Note: the PDK is modified. The flow below ran on ASAP7 with modified .lib files, in which the cells' delays, pin capacitances and power were randomly rescaled. The results are therefore not those of the original ASAP7. The other PDK files (.lef, .gds, wire RC) are unchanged.

--- config.mk ---
export PLATFORM = asap7
export DESIGN_NAME = shift_tx_sched_flat
export DESIGN_NICKNAME = d
export VERILOG_FILES = /design/src/rtl/shift_tx_pkg.sv /design/src/rtl/shift_tx_sched_if.sv /design/src/rtl/shift_tx_sched_piso_shifter.sv /design/src/rtl/shift_tx_sched.sv /design/src/flat_wrapper.sv
export SDC_FILE = /design/constraint.sdc
export NUM_CORES = 1
export LEC_CHECK = 0
export ABC_AREA = 1
export BUFFER_PORTS_ARGS = -buffer_cell BUFx2_ASAP7_75t_R
export CAP_MARGIN = 20
export CORE_ASPECT_RATIO = 0.9
export CORE_MARGIN = 1.5
export CORE_UTILIZATION = 56
export CORNER = TC
export CTS_BUF_LIST = BUFx8_ASAP7_75t_R
export DETAILED_ROUTE_END_ITERATION = 8
export PLACE_DENSITY_LB_ADDON = 0.05
export SYNTH_ARGS = -nofsm -noshare
export SYNTH_HDL_FRONTEND = slang
export SYNTH_SLANG_ARGS = --single-unit
export TC_NLDM_LIB_FILES = /design/modified/asap7sc7p5t_AO_RVT_TT_nldm_211120.lib /design/modified/asap7sc7p5t_INVBUF_RVT_TT_nldm_220122.lib /design/modified/asap7sc7p5t_OA_RVT_TT_nldm_211120.lib /design/modified/asap7sc7p5t_SIMPLE_RVT_TT_nldm_211120.lib /design/modified/asap7sc7p5t_SEQ_RVT_TT_nldm_220123.lib
--- constraint.sdc ---
# times in ps, capacitances in fF
create_clock -name clk -period 200 [get_ports clk]
set_input_delay 20 -clock clk [delete_from_list [all_inputs] [get_ports clk]]
set_output_delay 20 -clock clk [all_outputs]
set_load 0.5 [all_outputs]
--- src/rtl/shift_tx_pkg.sv ---
// Shared types for the serial shift-channel scheduler.
package shift_tx_pkg;

    typedef enum logic [1:0] {
        IDLE  = 2'd0,
        SHIFT = 2'd1,
        GAP   = 2'd2
    } state_t;

    typedef logic req_idx_t;

endpackage

--- src/rtl/shift_tx_sched_if.sv ---
// Requester handshakes and serial output of the shift-channel scheduler.
interface shift_tx_sched_if #(
    parameter int WIDTH = 8
);
    import shift_tx_pkg::*;

    logic             req0_valid;
    logic [WIDTH-1:0] req0_data;
    logic             req0_ready;
    logic             req1_valid;
    logic [WIDTH-1:0] req1_data;
    logic             req1_ready;
    logic             s_out;
    logic             frame;
    req_idx_t         grant_id;
    logic             done;

    modport master (
        output req0_valid, req0_data, req1_valid, req1_data,
        input  req0_ready, req1_ready, s_out, frame, grant_id, done
    );

    modport slave (
        input  req0_valid, req0_data, req1_valid, req1_data,
        output req0_ready, req1_ready, s_out, frame, grant_id, done
    );

endinterface

--- src/rtl/shift_tx_sched_piso_shifter.sv ---
// Parallel-in/serial-out shifter; q is registered and presents the first bit
// in the cycle after load. Zero fill makes q fall to 0 after the last bit.
module piso_shifter #(
    parameter int WIDTH     = 8,
    parameter bit LSB_FIRST = 1'b1
) (
    input  logic             clk,
    input  logic             clear,
    input  logic             load,
    input  logic             shift,
    input  logic [WIDTH-1:0] d,
    output logic             q
);

    logic [WIDTH-1:0] sr;

    always_ff @(posedge clk) begin
        if (clear) begin
            sr <= '0;
            q  <= 1'b0;
        end else if (load) begin
            if (LSB_FIRST) begin
                q  <= d[0];
                sr <= d >> 1;
            end else begin
                q  <= d[WIDTH-1];
                sr <= d << 1;
            end
        end else if (shift) begin
            if (LSB_FIRST) begin
                q  <= sr[0];
                sr <= sr >> 1;
            end else begin
                q  <= sr[WIDTH-1];
                sr <= sr << 1;
            end
        end
    end

endmodule

--- src/rtl/shift_tx_sched.sv ---
// Round-robin scheduler sharing one serial shift channel between two
// word requesters: IDLE accepts a word, SHIFT emits WIDTH bits, GAP pulses done.
module shift_tx_sched
    import shift_tx_pkg::*;
#(
    parameter int WIDTH     = 8,
    parameter bit LSB_FIRST = 1'b1
) (
    input  logic clk,
    input  logic clear,
    shift_tx_sched_if.slave bus
);

    localparam int            CW       = (WIDTH > 1) ? $clog2(WIDTH) : 1;
    localparam logic [CW-1:0] LAST_BIT = CW'(WIDTH - 1);

    state_t        state, state_nxt;
    logic [CW-1:0] cnt;
    req_idx_t      last, pick;
    logic          take, shift_en;

    // Tie goes to the requester that did not win last time.
    always_comb begin
        pick = 1'b0;
        if (bus.req0_valid && bus.req1_valid) begin
            pick = ~last;
        end else if (bus.req1_valid) begin
            pick = 1'b1;
        end
    end

    always_comb begin
        state_nxt      = state;
        take           = 1'b0;
        shift_en       = 1'b0;
        bus.req0_ready = 1'b0;
        bus.req1_ready = 1'b0;
        case (state)
            IDLE: begin
                if (!clear && (bus.req0_valid || bus.req1_valid)) begin
                    take           = 1'b1;
                    bus.req0_ready = (pick == 1'b0);
                    bus.req1_ready = (pick == 1'b1);
                    state_nxt      = SHIFT;
                end
            end
            SHIFT: begin
                shift_en = 1'b1;
                if (cnt == LAST_BIT) begin
                    state_nxt = GAP;
                end
            end
            GAP:     state_nxt = IDLE;
            default: state_nxt = IDLE;
        endcase
    end

    always_ff @(posedge clk) begin
        if (clear) begin
            state        <= IDLE;
            cnt          <= '0;
            last         <= 1'b1;
            bus.grant_id <= 1'b0;
            bus.frame    <= 1'b0;
            bus.done     <= 1'b0;
        end else begin
            state     <= state_nxt;
            bus.frame <= (state_nxt == SHIFT);
            bus.done  <= (state_nxt == GAP);
            if (take) begin
                cnt          <= '0;
                last         <= pick;
                bus.grant_id <= pick;
            end else if (state == SHIFT && cnt != LAST_BIT) begin
                cnt <= cnt + CW'(1);
            end
        end
    end

    piso_shifter #(
        .WIDTH     (WIDTH),
        .LSB_FIRST (LSB_FIRST)
    ) u_piso (
        .clk   (clk),
        .clear (clear),
        .load  (take),
        .shift (shift_en),
        .d     ((pick == 1'b1) ? bus.req1_data : bus.req0_data),
        .q     (bus.s_out)
    );

endmodule

--- src/flat_wrapper.sv ---
// flat-port wrapper written by rule: the top's interface ports become plain ports
module shift_tx_sched_flat import shift_tx_pkg::*;
#(
    parameter int WIDTH     = 8,
    parameter bit LSB_FIRST = 1'b1
)
  (clk, clear, bus_req0_valid, bus_req0_data, bus_req1_valid, bus_req1_data, bus_req0_ready, bus_req1_ready, bus_s_out, bus_frame, bus_grant_id, bus_done);
  shift_tx_sched_if #(.WIDTH(WIDTH)) bus_i ();
  input  logic clk;
  input  logic clear;
  input wire logic [$bits(bus_i.req0_valid)-1:0] bus_req0_valid;
  input wire logic [$bits(bus_i.req0_data)-1:0] bus_req0_data;
  input wire logic [$bits(bus_i.req1_valid)-1:0] bus_req1_valid;
  input wire logic [$bits(bus_i.req1_data)-1:0] bus_req1_data;
  output wire logic [$bits(bus_i.req0_ready)-1:0] bus_req0_ready;
  output wire logic [$bits(bus_i.req1_ready)-1:0] bus_req1_ready;
  output wire logic [$bits(bus_i.s_out)-1:0] bus_s_out;
  output wire logic [$bits(bus_i.frame)-1:0] bus_frame;
  output wire logic [$bits(bus_i.grant_id)-1:0] bus_grant_id;
  output wire logic [$bits(bus_i.done)-1:0] bus_done;
  assign bus_i.req0_valid = bus_req0_valid;
  assign bus_i.req0_data = bus_req0_data;
  assign bus_i.req1_valid = bus_req1_valid;
  assign bus_i.req1_data = bus_req1_data;
  assign bus_req0_ready = bus_i.req0_ready;
  assign bus_req1_ready = bus_i.req1_ready;
  assign bus_s_out = bus_i.s_out;
  assign bus_frame = bus_i.frame;
  assign bus_grant_id = bus_i.grant_id;
  assign bus_done = bus_i.done;
  shift_tx_sched #(.WIDTH(WIDTH), .LSB_FIRST(LSB_FIRST)) u_core (.clk(clk), .clear(clear), .bus(bus_i));
endmodule
--- asap7_excerpts/config.mk ---
# From asap7/config.mk (excerpt)
# The design's config.mk overrides what is set with ?=.
export DONT_USE_CELLS          = *x1p*_ASAP7* *xp*_ASAP7*
export DONT_USE_CELLS          += SDF* ICG*
export MIN_ROUTING_LAYER       ?= M2
export MIN_CLK_ROUTING_LAYER   ?= M4
export MAX_ROUTING_LAYER       ?= M7
--- asap7_excerpts/tech.lef ---
# From asap7/lef/asap7_tech_1x_201209.lef (excerpt)
LAYER M1
  TYPE ROUTING ;
  DIRECTION VERTICAL ;
  PITCH 0.036 ;
  WIDTH 0.018 ;
END M1
LAYER M2
  TYPE ROUTING ;
  DIRECTION HORIZONTAL ;
  WIDTH 0.018 ;
  PITCH 0.045 0.036 ;
END M2
LAYER M3
  TYPE ROUTING ;
  DIRECTION VERTICAL ;
  PITCH 0.036 ;
  WIDTH 0.018 ;
END M3
LAYER M4
  TYPE ROUTING ;
  DIRECTION HORIZONTAL ;
  PITCH 0.048 ;
  WIDTH 0.024 ;
END M4
LAYER M5
  TYPE ROUTING ;
  DIRECTION VERTICAL ;
  PITCH 0.048 ;
  WIDTH 0.024 ;
END M5
LAYER M6
  TYPE ROUTING ;
  DIRECTION HORIZONTAL ;
  PITCH 0.064 ;
  WIDTH 0.032 ;
END M6
LAYER M7
  TYPE ROUTING ;
  DIRECTION VERTICAL ;
  PITCH 0.064 ;
  WIDTH 0.032 ;
  TYPE ROUTING ;
  DIRECTION VERTICAL ;
END M7
# From asap7/lef/asap7sc7p5t_28_R_1x_220121a.lef (excerpt)
SITE asap7sc7p5t
  CLASS CORE ;
  SIZE 0.054 BY 0.270 ;
END asap7sc7p5t
--- asap7_excerpts/setRC.tcl ---
# From asap7/setRC.tcl (excerpt)
# Resistance in kohm and capacitance in fF, per um of wire. Final timing uses extracted values instead.
set_layer_rc -layer M2 -resistance 4.62311E-02 -capacitance 1.84542E-01
set_layer_rc -layer M3 -resistance 3.63251E-02 -capacitance 1.53955E-01
set_layer_rc -layer M4 -resistance 2.03083E-02 -capacitance 1.89434E-01
set_layer_rc -layer M5 -resistance 1.93005E-02 -capacitance 1.71593E-01
set_layer_rc -layer M6 -resistance 1.18619E-02 -capacitance 1.76146E-01
set_layer_rc -layer M7 -resistance 1.25311E-02 -capacitance 1.47030E-01
set_wire_rc -signal -resistance 3.23151E-02 -capacitance 1.73323E-01
set_wire_rc -clock -resistance 5.13971E-02 -capacitance 1.44549E-01
--- asap7_excerpts/modified/cells.lib ---
/* modified .lib (not the original values) */
/* An excerpt, not the whole library; the values are the modified ones that the flow read. It holds,
   for a selection of cell families, the type with the most total area after synthesis (run 1). Some
   cells of the worst setup path after layout (run 1) are included. Delay tables are given for some
   arcs of that path, cut to the rows and columns near its slews and loads. The other tables are
   samples, cut to their first index points. Units and nominal conditions, the same in each file,
   are given once. Everything else is left out. */
/* /design/modified/asap7sc7p5t_AO_RVT_TT_nldm_211120.lib (modified) */
library (asap7sc7p5t_AO_RVT_TT_nldm_211120) {
  delay_model : table_lookup;
  capacitive_load_unit (1,ff);
  leakage_power_unit : "1pW";
  time_unit : "1ps";
  voltage_unit : "1V";
  nom_voltage : 0.7;
  lu_table_template (delay_template_7x7_x1) {
    variable_1 : input_net_transition;
    variable_2 : total_output_net_capacitance;
  }
  cell (AOI21x1_ASAP7_75t_R) {
    area : 0.11664;
    leakage_power () {
      value : 58.4011;
    }
    pin (Y) {
      direction : output;
      function : "(!A1 * !B) + (!A2 * !B)";
      max_capacitance : 23.04;
      timing () {
        related_pin : "A1";
        timing_sense : negative_unate;
        timing_type : combinational;
        cell_rise (delay_template_7x7_x1) {
          index_1 ("5, 10");
          index_2 ("0.36, 0.72, 1.44");
          values ( \
            "8.71743, 10.3477, 13.4802", \
            "10.0481, 11.6629, 14.8141" \
          );
        }
      }
    }
    pin (A1) {
      direction : input;
      capacitance : 1.06802;
      rise_capacitance : 1.05488;
      fall_capacitance : 1.06802;
    }
    pin (A2) {
      direction : input;
      capacitance : 0.924757;
      rise_capacitance : 0.924757;
      fall_capacitance : 0.923966;
    }
    pin (B) {
      direction : input;
      capacitance : 1.089;
      rise_capacitance : 1.089;
      fall_capacitance : 1.0871;
    }
  }
}
/* /design/modified/asap7sc7p5t_INVBUF_RVT_TT_nldm_220122.lib (modified) */
library (asap7sc7p5t_INVBUF_RVT_TT_nldm_211120) {
  lu_table_template (delay_template_7x7_x1) {
    variable_1 : input_net_transition;
    variable_2 : total_output_net_capacitance;
  }
  power_lut_template (power_template_7x7_x1) {
    variable_1 : input_transition_time;
    variable_2 : total_output_net_capacitance;
  }
  cell (BUFx12f_ASAP7_75t_R) {
    area : 0.26244;
    leakage_power () {
      value : 548.425;
    }
    pin (Y) {
      direction : output;
      function : "A";
      max_capacitance : 368.64;
    }
    pin (A) {
      direction : input;
      capacitance : 1.85088;
      rise_capacitance : 1.85088;
      fall_capacitance : 1.84971;
    }
  }
  cell (BUFx2_ASAP7_75t_R) {
    area : 0.0729;
    pin (Y) {
      direction : output;
      function : "A";
      max_capacitance : 92.16;
      timing () {
        related_pin : "A";
        timing_sense : positive_unate;
        timing_type : combinational;
        cell_fall (delay_template_7x7_x1) {
          index_1 ("5, 10, 20");
          index_2 ("1.44, 2.88, 5.76");
          values ( \
            "13.8518, 16.1383, 20.0854", \
            "15.1157, 17.4185, 21.3661", \
            "17.8757, 20.1143, 24.0116" \
          );
        }
      }
    }
    pin (A) {
      direction : input;
      capacitance : 0.42208;
      rise_capacitance : 0.42208;
      fall_capacitance : 0.422042;
    }
  }
  cell (INVx1_ASAP7_75t_R) {
    area : 0.04374;
    leakage_power () {
      value : 38.8807;
    }
    pin (Y) {
      direction : output;
      function : "!A";
      max_capacitance : 46.08;
      internal_power () {
        related_pin : "A";
        rise_power (power_template_7x7_x1) {
          index_1 ("5, 10, 20");
          index_2 ("0.72, 1.44, 2.88");
          values ( \
            "0.195737, 0.200859, 0.204319", \
            "0.187142, 0.191973, 0.193453", \
            "0.184128, 0.187182, 0.193253" \
          );
        }
      }
    }
    pin (A) {
      direction : input;
      capacitance : 0.613729;
      rise_capacitance : 0.613729;
      fall_capacitance : 0.613451;
    }
  }
  cell (INVx2_ASAP7_75t_R) {
    area : 0.05832;
    pin (Y) {
      direction : output;
      function : "!A";
      max_capacitance : 92.16;
      timing () {
        related_pin : "A";
        timing_sense : negative_unate;
        timing_type : combinational;
        cell_fall (delay_template_7x7_x1) {
          index_1 ("20, 40");
          index_2 ("5.76, 11.52, 23.04");
          values ( \
            "16.4771, 24.9605, 41.9894", \
            "22.0507, 31.6344, 48.5871" \
          );
        }
      }
    }
    pin (A) {
      direction : input;
      capacitance : 1.18088;
      rise_capacitance : 1.18088;
      fall_capacitance : 1.17969;
    }
  }
}
/* /design/modified/asap7sc7p5t_OA_RVT_TT_nldm_211120.lib (modified) */
library (asap7sc7p5t_OA_RVT_TT_nldm_211120) {
  lu_table_template (delay_template_7x7_x1) {
    variable_1 : input_net_transition;
    variable_2 : total_output_net_capacitance;
  }
  power_lut_template (power_template_7x7_x1) {
    variable_1 : input_transition_time;
    variable_2 : total_output_net_capacitance;
  }
  cell (OAI21x1_ASAP7_75t_R) {
    area : 0.11664;
    leakage_power () {
      value : 65.84;
    }
    pin (Y) {
      direction : output;
      function : "(!A1 * !A2) + (!B)";
      max_capacitance : 46.08;
      timing () {
        related_pin : "A1";
        timing_sense : negative_unate;
        timing_type : combinational;
        cell_rise (delay_template_7x7_x1) {
          index_1 ("10, 20, 40");
          index_2 ("1.44, 2.88, 5.76, 11.52");
          values ( \
            "10.1616, 14.0888, 21.7834, 37.1983", \
            "12.4359, 16.3767, 24.0613, 39.4084", \
            "16.2078, 20.9015, 28.7747, 43.9836" \
          );
        }
      }
      internal_power () {
        related_pin : "B";
        when : "(!A1 * A2)";
        rise_power (power_template_7x7_x1) {
          index_1 ("5, 10");
          index_2 ("0.72, 1.44");
          values ( \
            "0.64263, 0.649533", \
            "0.623912, 0.636412" \
          );
        }
      }
    }
    pin (A1) {
      direction : input;
      capacitance : 0.901044;
      rise_capacitance : 0.901044;
      fall_capacitance : 0.888611;
    }
    pin (A2) {
      direction : input;
      capacitance : 0.771523;
      rise_capacitance : 0.771523;
      fall_capacitance : 0.771462;
    }
    pin (B) {
      direction : input;
      capacitance : 1.01306;
      rise_capacitance : 1.01133;
      fall_capacitance : 1.01306;
    }
  }
}
/* /design/modified/asap7sc7p5t_SIMPLE_RVT_TT_nldm_211120.lib (modified) */
library (asap7sc7p5t_SIMPLE_RVT_TT_nldm_211120) {
  lu_table_template (delay_template_7x7_x1) {
    variable_1 : input_net_transition;
    variable_2 : total_output_net_capacitance;
  }
  cell (AND2x2_ASAP7_75t_R) {
    area : 0.08748;
    leakage_power () {
      value : 83.8802;
    }
    pin (Y) {
      direction : output;
      function : "(A * B)";
      max_capacitance : 92.16;
      timing () {
        related_pin : "A";
        timing_sense : positive_unate;
        timing_type : combinational;
        cell_rise (delay_template_7x7_x1) {
          index_1 ("5, 10");
          index_2 ("1.44, 2.88, 5.76");
          values ( \
            "20.4065, 24.1694, 30.7071", \
            "21.6785, 25.4301, 31.993" \
          );
        }
      }
    }
    pin (A) {
      direction : input;
      capacitance : 0.536492;
      rise_capacitance : 0.536492;
      fall_capacitance : 0.521814;
    }
    pin (B) {
      direction : input;
      capacitance : 0.584217;
      rise_capacitance : 0.583888;
      fall_capacitance : 0.584217;
    }
  }
  cell (NAND2x1_ASAP7_75t_R) {
    area : 0.08748;
    pin (Y) {
      direction : output;
      function : "(!A) + (!B)";
      max_capacitance : 46.08;
      timing () {
        related_pin : "A";
        timing_sense : negative_unate;
        timing_type : combinational;
        cell_rise (delay_template_7x7_x1) {
          index_1 ("20, 40, 80");
          index_2 ("1.44, 2.88, 5.76");
          values ( \
            "13.3157, 17.4576, 25.6009", \
            "17.9774, 22.8231, 31.0423", \
            "24.7417, 31.206, 41.4263" \
          );
        }
      }
    }
    pin (A) {
      direction : input;
      capacitance : 0.762441;
      rise_capacitance : 0.762441;
      fall_capacitance : 0.734558;
    }
    pin (B) {
      direction : input;
      capacitance : 0.762555;
      rise_capacitance : 0.761409;
      fall_capacitance : 0.762555;
    }
  }
  cell (NAND3x1_ASAP7_75t_R) {
    area : 0.16038;
    leakage_power () {
      value : 47.9643;
    }
    pin (Y) {
      direction : output;
      function : "(!A) + (!B) + (!C)";
      max_capacitance : 46.08;
    }
    pin (A) {
      direction : input;
      capacitance : 0.996057;
      rise_capacitance : 0.995217;
      fall_capacitance : 0.996057;
    }
    pin (B) {
      direction : input;
      capacitance : 0.970454;
      rise_capacitance : 0.970454;
      fall_capacitance : 0.929521;
    }
    pin (C) {
      direction : input;
      capacitance : 0.93016;
      rise_capacitance : 0.93016;
      fall_capacitance : 0.885361;
    }
  }
  cell (NOR2x1_ASAP7_75t_R) {
    area : 0.08748;
    leakage_power () {
      value : 50.0583;
    }
    pin (Y) {
      direction : output;
      function : "(!A * !B)";
      max_capacitance : 46.08;
      timing () {
        related_pin : "A";
        timing_sense : negative_unate;
        timing_type : combinational;
        cell_rise (delay_template_7x7_x1) {
          index_1 ("5, 10, 20");
          index_2 ("0.72, 1.44, 2.88");
          values ( \
            "12.155, 15.8294, 23.068", \
            "14.1242, 17.8276, 25.1039", \
            "17.2507, 21.3716, 28.687" \
          );
        }
      }
    }
    pin (A) {
      direction : input;
      capacitance : 0.86117;
      rise_capacitance : 0.828819;
      fall_capacitance : 0.86117;
    }
    pin (B) {
      direction : input;
      capacitance : 0.874775;
      rise_capacitance : 0.874775;
      fall_capacitance : 0.872651;
    }
  }
  cell (OR3x1_ASAP7_75t_R) {
    area : 0.08748;
    leakage_power () {
      value : 50.3811;
    }
    pin (Y) {
      direction : output;
      function : "(A) + (B) + (C)";
      max_capacitance : 46.08;
      timing () {
        related_pin : "A";
        timing_sense : positive_unate;
        timing_type : combinational;
        cell_rise (delay_template_7x7_x1) {
          index_1 ("5, 10");
          index_2 ("0.72, 1.44");
          values ( \
            "12.3734, 15.2195", \
            "13.9318, 16.7725" \
          );
        }
      }
    }
    pin (A) {
      direction : input;
      capacitance : 0.550103;
      rise_capacitance : 0.550103;
      fall_capacitance : 0.548153;
    }
    pin (B) {
      direction : input;
      capacitance : 0.514348;
      rise_capacitance : 0.503821;
      fall_capacitance : 0.514348;
    }
    pin (C) {
      direction : input;
      capacitance : 0.514614;
      rise_capacitance : 0.503105;
      fall_capacitance : 0.514614;
    }
  }
}
/* /design/modified/asap7sc7p5t_SEQ_RVT_TT_nldm_220123.lib (modified) */
library (asap7sc7p5t_SEQ_RVT_TT_nldm_220123) {
  lu_table_template (delay_template_7x7) {
    variable_1 : input_net_transition;
    variable_2 : total_output_net_capacitance;
  }
  power_lut_template (passive_power_template_7x1) {
    variable_1 : input_transition_time;
  }
  cell (DFFHQNx1_ASAP7_75t_R) {
    area : 0.2916;
    leakage_power () {
      value : 105.679;
    }
    pin (QN) {
      direction : output;
      function : "IQN";
      max_capacitance : 46.08;
      timing () {
        related_pin : "CLK";
        timing_sense : non_unate;
        timing_type : rising_edge;
        cell_fall (delay_template_7x7) {
          index_1 ("5, 10");
          index_2 ("1.44, 2.88");
          values ( \
            "53.1606, 61.8921", \
            "54.9848, 63.7173" \
          );
        }
      }
    }
    pin (CLK) {
      direction : input;
      capacitance : 0.375041;
      rise_capacitance : 0.374829;
      fall_capacitance : 0.375041;
      internal_power () {
        when : "(!D * !QN)";
        fall_power (passive_power_template_7x1) {
          index_1 ("5, 10, 20");
          values ( \
            "1.02717, 1.02102, 1.01047" \
          );
        }
      }
    }
    pin (D) {
      direction : input;
      capacitance : 0.441469;
      rise_capacitance : 0.441469;
      fall_capacitance : 0.439008;
    }
    ff (IQN,IQNN) {
      clocked_on : "CLK";
      next_state : "!D";
    }
  }
}
Results with the modified .lib:
---- Word level (Yosys, flattened, before mapping) ----
Cells that the tools add are included.
word-level totals
  output and inout port bits .............. 6
  memory bits (read-only) ................. 0
  bits in registers ....................... 17
  memories ................................ 0
  bits in latches ......................... 0
  bits of input ports ..................... 20
  word-level logic and storage cells ...... 41
  bits in writable memories ............... 0
operators by class
  multiply operators ...................... 0
  mux-type cells .......................... 17
  reduce and logical (&&, ||, !) cells .... 8
  magnitude comparators ................... 0
  shift operators ......................... 0
  add/subtract/negate cells ............... 1
  bitwise gates (word level) .............. 2
  eq/ne operators ......................... 5
  divide/modulo/power cells ............... 0
operators by type and width
  cell                                           count
  two-way mux 7 bit                              2
  two-way mux 1 bit                              11
  two-way mux 8 bit                              1
  == test 2 x 1 -> 1 bit, second input constant  2
  two-way mux 2 bit                              2
  case mux 2 bit (2 select lines)                1
  adder 3 x 1 -> 3 bit, second input constant    1
  == test 3 bit, second input constant           1
  logical AND 1 bit                              3
  != test 3 bit, second input constant           1
  == test 2 bit, second input constant           1
  zero test 2 bit                                1
  NOT 1 bit                                      2
  nonzero test 2 bit                             1
  OR reduction 2 bit                             1
  zero test 1 bit                                1
  logical OR 1 bit                               1

---- Logic depth before layout (Yosys ltp) ----
Gate-level depths: netlist (run 1).
  depth after elaboration ................. 5
  mapped depth ............................ 8
  mapped depth without buffers ............ 8

---- Modules after synthesis ----
From an unflattened synthesis (run 1), not the netlist that was laid out.
unflattened totals
  cell total of the unflattened synthesis .. 150
  area total of the unflattened synthesis .. 17.452 um^2
modules (own cells, without submodules)
  module          cells each  instances  area an instance (um^2)  sequential area each (um^2)
  piso_shifter    69          1          8.952                    2.333
  shift_tx_sched  81          1          8.500                    2.041

---- Least setup slack after synthesis (run 1) ----
No wires, ideal clock.
  kind .................................... register to output
  start ................................... register u_core.state[1]
  end ..................................... output bus_req1_ready
  arrival time ............................ 162.3 ps
  setup slack ............................. 17.7 ps
  required time ........................... 180.0 ps
  stages on the path, launching flop included .. 5
  cell sequence ........................... DFFHQNx1 > NAND2x2 > NOR2x2 > NAND2x1 > INVx1
on the way
  longest elaborated chain between the ends .. 2
RTL lines
  element                 line                  source
  start, declared         shift_tx_sched.sv:17  state_t state, state_nxt;
  start signal, assigned  shift_tx_sched.sv:67  state <= state_nxt;
  zero test 2 bit         shift_tx_sched.sv:38  case (state)
  two-way mux 1 bit       shift_tx_sched.sv:38
  end, declared           flat_wrapper.sv:16    output wire logic [$bits(bus_i.req1_ready)-1:0] bus_req1_ready;
No other way between the ends.

---- Worst setup path in the final report (run 1) ----
  start ................................... register u_core.last
  end ..................................... output bus_req1_ready
on the way
  longest elaborated chain between the ends .. 4
RTL lines
  element                 line                  source
  start, declared         shift_tx_sched.sv:19  req_idx_t last, pick;
  start signal, assigned  shift_tx_sched.sv:72  last <= pick;
  NOT 1 bit               shift_tx_sched.sv:26  pick = ~last;
  two-way mux 1 bit       shift_tx_sched.sv:25  if (bus.req0_valid && bus.req1_valid) begin
  two-way mux 1 bit       shift_tx_sched.sv:40  if (!clear && (bus.req0_valid || bus.req1_valid)) begin
  two-way mux 1 bit       shift_tx_sched.sv:38
No other way between the ends.

---- The excerpt's cells in the synthesized netlist (run 1) ----
cells by type
  library cell                  count  total area (um^2)
  DFFHQNx1                      15     4.374
  OAI21x1                       28     3.266
  INVx1                         47     2.056
  NAND3x1                       10     1.604
  NAND2x1                       11     0.962
  INVx2                         11     0.642
  BUFx12f                       1      0.262
  NOR2x1                        2      0.175
  AOI21x1                       1      0.117
  AND2x2                        1      0.087
  OR3x1                         1      0.087
  types not in the excerpt (7)  14     1.822
  all cells                     142    15.455

---- Worst setup path after layout (run 1), arc by arc ----
Loads are pin plus wire capacitance. Wire resistance can move a delay away from a plain table lookup.
start of the path
  kind .................................... register to output
  launch clock arrival .................... 31.3 ps
arc by arc
  library cell  timing arc  edges       input wire delay (ps)  slew at the input (ps)  fanout  load capacitance (fF)  cell delay (ps)  arrival at the output (ps)
  DFFHQNx1      CLK->QN     rise->fall  0.0                    9.5                     2       1.67                   56.1             87.5
  OAI21x1       A1->Y       fall->rise  0.1                    28.2                    4       3.96                   21.0             108.6
  INVx2         A->Y        rise->fall  0.2                    30.4                    8       8.02                   22.4             131.3
  NAND2x1       A->Y        fall->rise  0.4                    31.3                    2       1.94                   17.5             149.2
  INVx1         A->Y        rise->fall  0.2                    19.8                    1       0.47                   8.1              157.5
  BUFx2         A->Y        fall->fall  0.0                    7.9                     1       0.69                   13.4             170.9
at the end point
  arrival time ............................ 171.0 ps
  required time ........................... 180.0 ps
  setup slack ............................. 9.0 ps

Results with the modified .lib:
==> results of run 1 <==
power groups by stage:
stage / clock, mW / sequential [mW] / combinational, mW
floorplan: 0 / 0.195 / 0.0929
global placement: 0 / 0.195 / 0.120
detailed placement: 0 / 0.196 / 0.121
CTS: 0.128 / 0.192 / 0.126
global route: 0.130 / 0.192 / 0.131
finish: 0.126 / 0.192 / 0.125
routing by layer:
layer  GRT usage  wire (microns)  vias to the layer above
M6             0               0                        0
M2         0.112             100                      564
M3        0.0985             121                       45
M7             0               0                        -
M1             -               -                      492
M4        0.0231              29                       11
M5        0.0171              10                        0
worst reg2reg max path, stage delays in order, from the launching register on:
cell      delay [ps]
DFFHQNx1          60
NAND2x2           21
NOR2x2            19
BUFx3             20
BUFx3             18
NAND3x1            9
INVx1              9
OAI21x1           10
INVx2              6
sequential cells by signal, summed over array words and instances (netlist names):
name and count:
u_core.u_piso.sr 7, u_core.cnt 3, u_core.state 2, u_core.bus.grant_id 1, u_core.last 1, u_core.u_piso.q 1
metrics by stage:
| step | power, mW | worst slack (ps) | hold WS, ps | cells |
|---|---|---|---|---|
| floorplan | 0.288 | 17.7 | 14.2 | 142 |
| finish | 0.443 | 9.05 | 0.881 | 214 |
| detailed placement | 0.317 | 18.4 | 35.0 | 208 |
| CTS | 0.445 | 7.69 | 0.523 | 214 |
| global placement | 0.316 | 20.0 | 34.3 | 208 |
| global route | 0.453 | 2.23 | 1.51 | 214 |
repair_timing:
action / in CTS / in global routing
endpoints found under the setup margin: 1 / 0
gates resized for setup: 0 / 0
hold endpoints to repair: 0 / 0
setup buffers: 2 / 0
cells by family after synthesis:
group                  share of synthesized area
AND/OR/NAND/NOR                            0.217
buffers and inverters                      0.203
flip-flops                                 0.283
AO/OA/AOI/OAI                              0.297
placed cells by master, fill, tap and decap left out:
master / instances
INVx2: 12
NOR2x2: 1
OAI22x1: 7
AO21x1: 1
BUFx2: 25
AOI21x1: 1
INVx5: 1
INVx3: 1
NAND3x1: 10
BUFx3: 8
NAND2x2: 2
AND2x2: 1
INVx1: 47
OAI21x1: 28
NOR2x1: 2
AO21x2: 1
OR3x1: 1
NAND2x1: 11
BUFx8: 3
DFFHQNx1: 15
cell type report:
type,count,area share
Tap cell,36,0.0543
Clock inverter,1,0.00301
Sequential cell,15,0.226
Multi-Input combinational cell,66,0.411
Timing Repair Buffer,33,0.130
Inverter,60,0.148
Clock buffer,3,0.0271
how the worst max path moves through the flow:
stage / slack [ps] / start / end / cells after the start
detailed placement: 18 / u_core.state[0] / u_core.u_piso.sr[6] / 6
finish: 9 / u_core.last / bus_req1_ready / 5
floorplan: 18 / u_core.state[1] / bus_req1_ready / 4
global placement: 20 / u_core.state[0] / u_core.u_piso.sr[6] / 6
CTS: 8 / u_core.last / bus_req1_ready / 5
global route: 2 / u_core.last / bus_req1_ready / 5
==> metrics.csv, run 1 <==
stage,metric,value,unit
outcome,status,"finished, final reports clean",
logic_synthesis,ys_warn_count,1,
floorplanning,rows,18,
critical_path,r2r_end,u_core.u_piso.sr[2],
min_path,whs_path_depth,2,
critical_path,critPathTopFamily,flip-flops,
power_and_ir_drop,ir_worst_vdd,0.0124,V
finish,fillers,157,
timing,worst_slew_pin_slew,49.1,ps
global_route,grt_pass1_vias,1147,
critical_path,cpMaxStageDelayCell,DFFHQNx1,
timing,rsz0062_at_grt,no,
critical_path,worst_r2r_startpoint,u_core.state[0],
logic_synthesis,synth_area_leader_cell,DFFHQNx1,
route,drt_iter0_drc,19,
critical_path,rr_worst_depth,8,
clock_network,htree_levels,1,
route,vias,1112,
logic_synthesis,syn_avg_cell_area,0.109,sq um
critical_path,worst_setup_path_start_kind,flop,
route,vias_per_cell,5.20,
floorplanning,ioPinCount,26,
critical_path,slowest_delay,56,ps
power_and_ir_drop,power.internal,0.355,mW
min_path,min_path_type,primary input to flop,
clock_network,cts_buffers,3,
logic_synthesis,yosysMostFrequentCell,INVx1,
place,port_buffers,25,
logic_synthesis,synthTopCellsByCount,"INVx1 (47), OAI21x1 (28), DFFHQNx1 (15)",
timing,skew,0.788,ps
route,ant_nets,0,
logic_synthesis,synth_ff_type,DFFHQNx1,
critical_path,end_kind,output pin,
timing,period_share,0.955,
finish,antennaDiodeCount,0,
timing,relSlewSlack,0.847,
global_route,grt_usage,0.0514,
power_and_ir_drop,total_leakage_power,8.51,nW
place,place_area,18.6,sq um
logic_synthesis,synth_cells,142,
floorplanning,coreArea,26.8,sq um
finish,drive_gt1_frac,0.309,
route,wl_per_cell,1.22,microns
power_and_ir_drop,seqPwrFrac,0.433,
global_route,overflow,0,
clock_network,clk_latency,31,ps
timing,layout_min_cycle_time,191,ps
critical_path,worst-setup-path-type,flop to output pin,
global_route,grt_pass1_wl,462,microns
route,first_pass_iters,3,
critical_path,cp.arrival,171,ps
power_and_ir_drop,p_switching,0.0875,mW
timing,finalSetupViolCount,0,
finish,seq_area,4.37,sq um
finish,post-route-util,0.723,
logic_synthesis,async_flop_share,0,
logic_synthesis,synth.distinct_cells,18,
clock_network,clk_pin_slew,9,ps
floorplanning,die_area,68.2,sq um
finish,syn2layout_area_growth,25.2,%
timing,finalHoldViolations,0,
finish,final_area,19.3,sq um
power_and_ir_drop,p_clk_frac,0.285,
clock_network,cts_tree,built,
power_and_ir_drop,power.density,22900,mW/mm^2
place,place.gp.congestion,0.489,
critical_path,required,180,ps
clock_network,clock_path_buffers,2,
timing,setup-tns-final,0,ps
job,cap_violations,0,
power_and_ir_drop,pwr-share-comb,0.282,
critical_path,cp_num_buf_inv,3,
power_and_ir_drop,switching_share,0.198,
clock_network,clock_sinks,15,
finish,layout.nets,199,
logic_synthesis,synth_top_area_share,0.283,
logic_synthesis,synth_area,15.5,sq um
critical_path,cp_max_fo,8,
min_path,worstHoldStart,clear,
global_route,grt_max_degree,10,
floorplanning,die_w,8.54,microns
place,dp_hpwl,226,microns
logic_synthesis,synth.area.top_cells,"DFFHQNx1 (28%), OAI21x1 (21%), INVx1 (13%)",
floorplanning,die_y,7.98,microns
logic_synthesis,syn-num-nets,162,
logic_synthesis,yosysSeqAreaShare,0.283,
logic_synthesis,synth-seq-cells,15,
critical_path,reg2reg_slack,25,ps
route,routed_wl,262,microns
clock_network,clockRootBuffer,BUFx8,
min_path,hold_end,u_core.u_piso.sr[6],
clock_network,postCtsHoldBufs,0,
timing,slew_violations,0,
timing,fmax,5240,MHz
route,drcViolationCount,0,
finish,multiInputGateArea,7.95,sq um
floorplanning,start_util,0.577,
critical_path,crit_chain,"OAI21x1, INVx2, NAND2x1, INVx1, BUFx2",
No activity file was read; power rests on OpenSTA's default activity.
==> run 2: changes to the inputs <==
--- a/config.mk
+++ b/config.mk
@@ -9,9 +9,8 @@
 export BUFFER_PORTS_ARGS = -buffer_cell BUFx2_ASAP7_75t_R
 export CAP_MARGIN = 20
-export CORE_ASPECT_RATIO = 0.9
+export CORE_ASPECT_RATIO = 0.6
 export CORE_MARGIN = 1.5
-export CORE_UTILIZATION = 56
+export CORE_UTILIZATION = 54
 export CORNER = TC
-export CTS_BUF_LIST = BUFx8_ASAP7_75t_R
 export DETAILED_ROUTE_END_ITERATION = 8
 export PLACE_DENSITY_LB_ADDON = 0.05
==> constraint.sdc (replaced) <==
# times in ps, capacitances in fF
create_clock -name clk -period 200 [get_ports clk]
set_input_delay 40 -clock clk [delete_from_list [all_inputs] [get_ports clk]]
set_output_delay 40 -clock clk [all_outputs]
set_load 0.5 [all_outputs]
Results with the modified .lib:
==> run 2 against run 1 <==
  * Core utilization is 0.78 points higher
  * Worst setup slack worse by 8.9 ps
  * Clock skew is 1.3 ps higher
  * Global-route usage is 0.16 points higher
  * Count of clock-buffer cells in the layout is 1 higher
  * Combinational power hardly changed
  * Final cell count is 3.3% lower
  * Critical endpoint unchanged
  * Clock power is 49% lower
  * Final area is 2.1% lower
  * Fmax is 4.4% lower
  * Sequential cell count stayed put
  * Largest cell class unchanged
  * Sequential share of layout area is 0.49 points higher
==> metrics.csv, run 2 (same netlist as run 1, synthesis figures left out) <==
stage,metric,value,unit
timing,worst_slew_pin_slew,47.7,ps
critical_path,path_depth,5,
critical_path,worst_setup_path_start_kind,flop,
place,dp_hpwl,238,microns
route,ant_nets,0,
route,vias,1135,
critical_path,worst_r2r_startpoint,u_core.state[0],
power_and_ir_drop,ir_worst_vdd,0.00383,V
floorplanning,die_y,7.14,microns
timing,skew,2.11,ps
finish,regMostFlops,u_core.u_piso.sr,
clock_network,clock_sinks,15,
timing,finalSetupViolCount,0,
critical_path,cpMaxStageDelayCell,DFFHQNx1,
clock_network,clk_latency,31,ps
clock_network,clock_path_buffers,2,
finish,largest_reg_flops,7,
power_and_ir_drop,power.density,20100,mW/mm^2
route,wl_m3,115,microns
finish,final_common_cell,INVx1,
critical_path,end_kind,output pin,
floorplanning,ioPinCount,26,
floorplanning,die_w,9.91,microns
clock_network,cts_tree,built,
timing,layout_min_cycle_time,200,ps
route,drcViolationCount,0,
timing,fmax,5000,MHz
min_path,whs_path_depth,2,
timing,setup-tns-final,0,ps
finish,mostFrequentLayoutCells,"INVx1 (47), OAI21x1 (28), BUFx2 (27)",
critical_path,worst-setup-path-type,flop to output pin,
critical_path,critPathTopFamily,flip-flops,
timing,slew_violations,0,
finish,post-route-util,0.731,
critical_path,cp_max_fo,3,
route,first_pass_iters,2,
floorplanning,rows,14,
timing,rsz0062_at_grt,yes,
global_route,grt_max_degree,10,
floorplanning,die_area,70.8,sq um
place,port_buffers,25,
route,wl_m2,111,microns
timing,relSlewSlack,0.851,
clock_network,clk_pin_slew,19,ps
finish,layout.nets,200,
clock_network,htree_levels,1,
critical_path,required,160,ps
global_route,grt_usage,0.0530,
finish,antennaDiodeCount,0,
min_path,hold_end,u_core.u_piso.sr[6],
critical_path,cp.arrival,160,ps
route,vias_per_cell,5.48,
finish,syn2layout_area_growth,22.5,%
place,place.gp.congestion,0.506,
route,wl_per_cell,1.35,microns
critical_path,slowest_delay,63,ps
critical_path,reg2reg_slack,28,ps
global_route,overflow,0,
floorplanning,start_util,0.596,
global_route,grt_pass1_vias,1125,
job,cap_violations,0,
min_path,worstHoldStart,clear,
clock_network,clockRootBuffer,BUFx2,
critical_path,crit_chain,"NAND2x2, NOR2x2, NAND2x1, INVx1, BUFx3",
floorplanning,coreArea,25.9,sq um
finish,drive_gt1_frac,0.313,
critical_path,r2r_end,u_core.u_piso.sr[3],
timing,period_share,0.999,
route,drt_iter0_drc,17,
finish,top_regs,"u_core.u_piso.sr: 7 flops, u_core.cnt: 3 flops, u_core.state: 2 flops",
critical_path,rr_worst_depth,7,
power_and_ir_drop,total_leakage_power,8.36,nW
clock_network,postCtsHoldBufs,0,
clock_network,cts_buffers,3,
route,routed_wl,279,microns
route,wl_m4,35,microns
global_route,grt_pass1_wl,473,microns
timing,finalHoldViolations,0,
outcome,status,"finished, final reports clean",
min_path,min_path_type,primary input to flop,
critical_path,cp_num_buf_inv,2,
-- run 2: cell count changes in the layout (fill, tap and decap cells not counted), sizes merged --
| cell | before | now |
|---|---|---|
| INV | 61 | 60 |
| BUF | 36 | 38 |
-- run 2: how the worst max path moves through the flow --
stage                     from             endpoint  slack [ps]
6_report       u_core.state[1]       bus_req1_ready         0.2
5_1_grt        u_core.state[0]       bus_req1_ready          -7
4_1_cts        u_core.state[1]       bus_req1_ready        -0.6
3_5_place_dp   u_core.state[0]  u_core.u_piso.sr[6]          17
3_3_place_gp   u_core.state[0]  u_core.u_piso.sr[6]          21
2_1_floorplan  u_core.state[1]       bus_req1_ready       -0.05
-- run 2: final cells by class --
type	count	area [sq um]
timing repair buffer	34	2.64
sequential	15	4.37
multi-input combinational	66	7.95
clock buffer	4	0.292
inverter	60	2.87
tap	28	0.816
fill	144	6.98
-- run 2: stage by stage --
step,instance area [sq um],cells,hold slack [ps],setup WS (ps),power (mW)
final,18.9,207,19.7,0.169,0.380
after CTS,18.8,206,18.9,-0.622,0.381
after floorplan,15.5,142,34.2,-0.0506,0.288
after detailed placement,18.4,201,48.6,17.3,0.319
after global placement,18.4,201,48.7,21.3,0.318
after global routing,18.9,207,17.0,-7.04,0.391
-- run 2: routing by layer --
layer	GRT usage	part of all wire
M5	0.0276	0.061
M3	0.0959	0.41
M6	0	0
M4	0.0307	0.13
M2	0.107	0.40
M7	0	0
-- run 2: timing repair --
| action | in CTS | in global routing |
|---|---|---|
| setup buffers | 1 | 1 |
| resized for setup | 1 | 1 |
| pin swaps | 0 | 3 |
| setup endpoints to repair | 2 | 2 |
-- run 2: worst register-to-register path: stages (launching register included) --
cell and delay (ps):
DFFHQNx1 64, NAND2x2 13, BUFx3 23, OAI21x1 28, OAI21x1 11, INVx1 10
OAI21x1 8, INVx2 6
-- run 2: power breakdown --
part           internal, mW  switching [mW]
registers             0.185         0.00418
clock network        0.0388          0.0251
logic                0.0700          0.0570
total                 0.294          0.0863
==> run 3: changes to the inputs <==
Settings changed: CORE_UTILIZATION 54 to 55, SYNTH_HIERARCHICAL set to 1, SYNTH_MINIMUM_KEEP_SIZE set to 0.
Results with the modified .lib:
==> run 3 against run 2 <==
  * The flow now finishes with violations (negative setup slack)
  * Sequential share of layout area fell by 1.7 points
  * Sequential power shrank 3%
  * Total power shrank 3.8%
  * Final area grew 7.9%
  * Clock skew decreased by 0.22 ps
  * Count of clock-buffer cells in the layout down 1
  * Core utilization shrank 3.4 points
  * Largest cell class unchanged
  * Largest power group unchanged
==> metrics.csv, run 3 <==
stage,metric,value,unit
outcome,status,"finished, violations left",
outcome,violations,negative setup slack,
floorplanning,die_area,75.6,sq um
global_route,overflow,0,
timing,rsz0062_at_grt,yes,
place,dp_cells,205,
floorplanning,coreArea,29.3,sq um
timing,setup_slack,-5.88,ps
critical_path,worst-setup-path-type,flop to output pin,
power_and_ir_drop,seqPwrFrac,0.501,
min_path,worstHoldStart,clear,
finish,top_regs,"u_core/u_piso/sr: 7 flops, u_core/cnt: 3 flops, u_core/state: 2 flops",
logic_synthesis,syn_avg_cell_area,0.116,sq um
power_and_ir_drop,p_clk_frac,0.160,
timing,holdWs,19.9,ps
logic_synthesis,ys_warn_count,34,
floorplanning,die_y,7.36,microns
floorplanning,start_util,0.596,
power_and_ir_drop,switching_share,0.236,
route,wl_per_cell,1.36,microns
finish,layout.nets,205,
finish,regMostFlops,u_core/u_piso/sr,
clock_network,postCtsHoldBufs,0,
power_and_ir_drop,ir_worst_vdd,0.00391,V
critical_path,worst_setup_path_start_kind,flop,
route,wl_m3,127,microns
critical_path,worst_r2r_startpoint,u_core/state[0],
power_and_ir_drop,total_leakage_power,9.48,nW
logic_synthesis,yosysMostFrequentCell,INVx1,
clock_network,htree_levels,1,
route,vias,1149,
finish,drive_gt1_frac,0.435,
clock_network,clockRootBuffer,BUFx2,
logic_synthesis,synthTopCellsByCount,"INVx1 (30), NAND2x1 (28), OAI21x1 (18)",
route,drcViolationCount,0,
global_route,grt_max_degree,13,
floorplanning,rows,15,
route,ant_nets,0,
critical_path,startpoint,u_core/state[1],
critical_path,required,160,ps
timing,skew,1.89,ps
power_and_ir_drop,p_switching,0.0865,mW
timing,period_share,1.03,
finish,antennaDiodeCount,0,
timing,relSlewSlack,0.849,
critical_path,cpMaxStageDelayCell,DFFHQNx1,
power_and_ir_drop,pwr-share-comb,0.339,
finish,final_cells,214,
timing,slew_violations,0,
power_and_ir_drop,power.internal,0.280,mW
logic_synthesis,synth-seq-cells,15,
place,dp_hpwl,247,microns
logic_synthesis,async_flop_share,0,
global_route,grt_usage,0.0512,
logic_synthesis,synth_area_leader_cell,DFFHQNx1,
clock_network,clock_sinks,15,
power_and_ir_drop,power.density,17900,mW/mm^2
route,routed_wl,290,microns
clock_network,clk_pin_slew,20,ps
critical_path,reg2reg_slack,16,ps
timing,finalHoldViolations,0,
clock_network,clock_path_buffers,2,
min_path,min_path_type,primary input to flop,
floorplanning,ioPinCount,26,
route,vias_per_cell,5.37,
critical_path,crit_chain,"NAND2x2, BUFx3, OR3x1, INVx2, BUFx3",
timing,fmax,4860,MHz
floorplanning,die_w,10.3,microns
logic_synthesis,yosysSeqAreaShare,0.251,
job,cap_violations,0,
logic_synthesis,synth_top_area_share,0.251,
timing,layout_min_cycle_time,206,ps
finish,syn2layout_area_growth,17.0,%
place,port_buffers,25,
finish,largest_reg_flops,7,
route,wl_m2,119,microns
critical_path,path_common_cell,BUFx3,
critical_path,slowest_delay,64,ps
route,first_pass_iters,2,
power_and_ir_drop,total_power,0.366,mW
logic_synthesis,synth_cells,150,
finish,mostFrequentLayoutCells,"INVx1 (30), NAND2x1 (28), BUFx2 (27)",
logic_synthesis,synth.area.top_cells,"DFFHQNx1 (25%), NAND2x1 (14%), OAI21x1 (12%)",
critical_path,cp_max_fo,2,
critical_path,end_kind,output pin,
global_route,grt_pass1_wl,495,microns
finish,fillers,180,
finish,final_common_cell,INVx1,
clock_network,cts_buffers,3,
critical_path,cp.arrival,166,ps
route,drt_iter0_drc,12,
logic_synthesis,synth_ff_type,DFFHQNx1,
logic_synthesis,synth_area,17.5,sq um
place,post-place-ws,15.5,ps
place,place.gp.congestion,0.503,
logic_synthesis,synth.distinct_cells,19,
route,wl_m4,26,microns
clock_network,cts_tree,built,
timing,finalSetupViolCount,2,
timing,worst_slew_pin_slew,48.4,ps
global_route,grt_pass1_vias,1163,
clock_network,clk_latency,31,ps
logic_synthesis,syn-num-nets,170,
run 3: changes by cell type after synthesis, sizes merged:
cell,delta
AND2,-1
AO21,-2
AOI21,+2
BUF,+3
INV,-7
NAND2,+21
NOR2,-1
OA21,+8
OAI21,-10
OAI22,-5
run 3: path summary, 6_finish.rpt:
kind                                       endpoint  cells past startpoint
worst max-delay path                 bus_req1_ready                      5
worst min-delay path            u_core/u_piso/sr[1]                      2
worst max register to register  u_core/u_piso/sr[2]                     10
worst min register to register  u_core/bus.grant_id                      1
run 3: final cells by class:
class	instances	area, sq um	area share
Multi-Input combinational cell	78	9.33	0.457
Sequential cell	15	4.37	0.214
Inverter	53	2.95	0.144
Timing Repair Buffer	34	2.62	0.128
Tap cell	30	0.875	0.0428
Clock buffer	3	0.219	0.0107
Clock inverter	1	0.0583	0.00286
run 3: power groups by stage:
stage                     sequential [mW]  clock, mW  combinational [mW]
after floorplan                     0.190          0               0.103
after global placement              0.190          0               0.113
after detailed placement            0.190          0               0.115
after CTS                           0.183     0.0602               0.121
after global routing                0.183     0.0625               0.129
final                               0.183     0.0586               0.124
run 3: what timing repair did:
action | CTS | global route
setup buffers | 4 | 1
pin swaps | 3 | 1
setup endpoints to repair | 2 | 2
resized for setup | 1 | 1
gates cloned | 0 | 0
run 3: per-stage QoR:
step                      utilization  instance area [sq um]  setup TNS, ps
final                           0.697                   20.4          -9.13
after global routing            0.697                   20.4          -22.5
after CTS                       0.694                   20.3          -11.8
after detailed placement        0.672                   19.7              0
after global placement          0.672                   19.7              0
after floorplan                     -                   17.5              0
run 3: critical path, delay by kind of cell, from the launching register on:
kind | cells | cell delay [ps]
flip-flops | 1 | 64
buffers and inverters | 3 | 32
AND/OR/NAND/NOR | 2 | 39
run 3: kinds of logic after synthesis:
family	after synthesis	synth area share
and+or+nand+nor	47	0.331
DFF	15	0.251
AOI/OAI and AO/OA	31	0.204
buffers and inverters	57	0.215
run 3: layer usage:
| metal | global-route usage | vias up | part of all wire |
|---|---|---|---|
| M4 | 0.0308 | 19 | 0.090 |
| M1 | - | 500 | - |
| M3 | 0.0954 | 41 | 0.44 |
| M7 | 0 | - | 0 |
| M6 | 0 | 0 | 0 |
| M2 | 0.106 | 589 | 0.41 |
| M5 | 0.0171 | 0 | 0.055 |
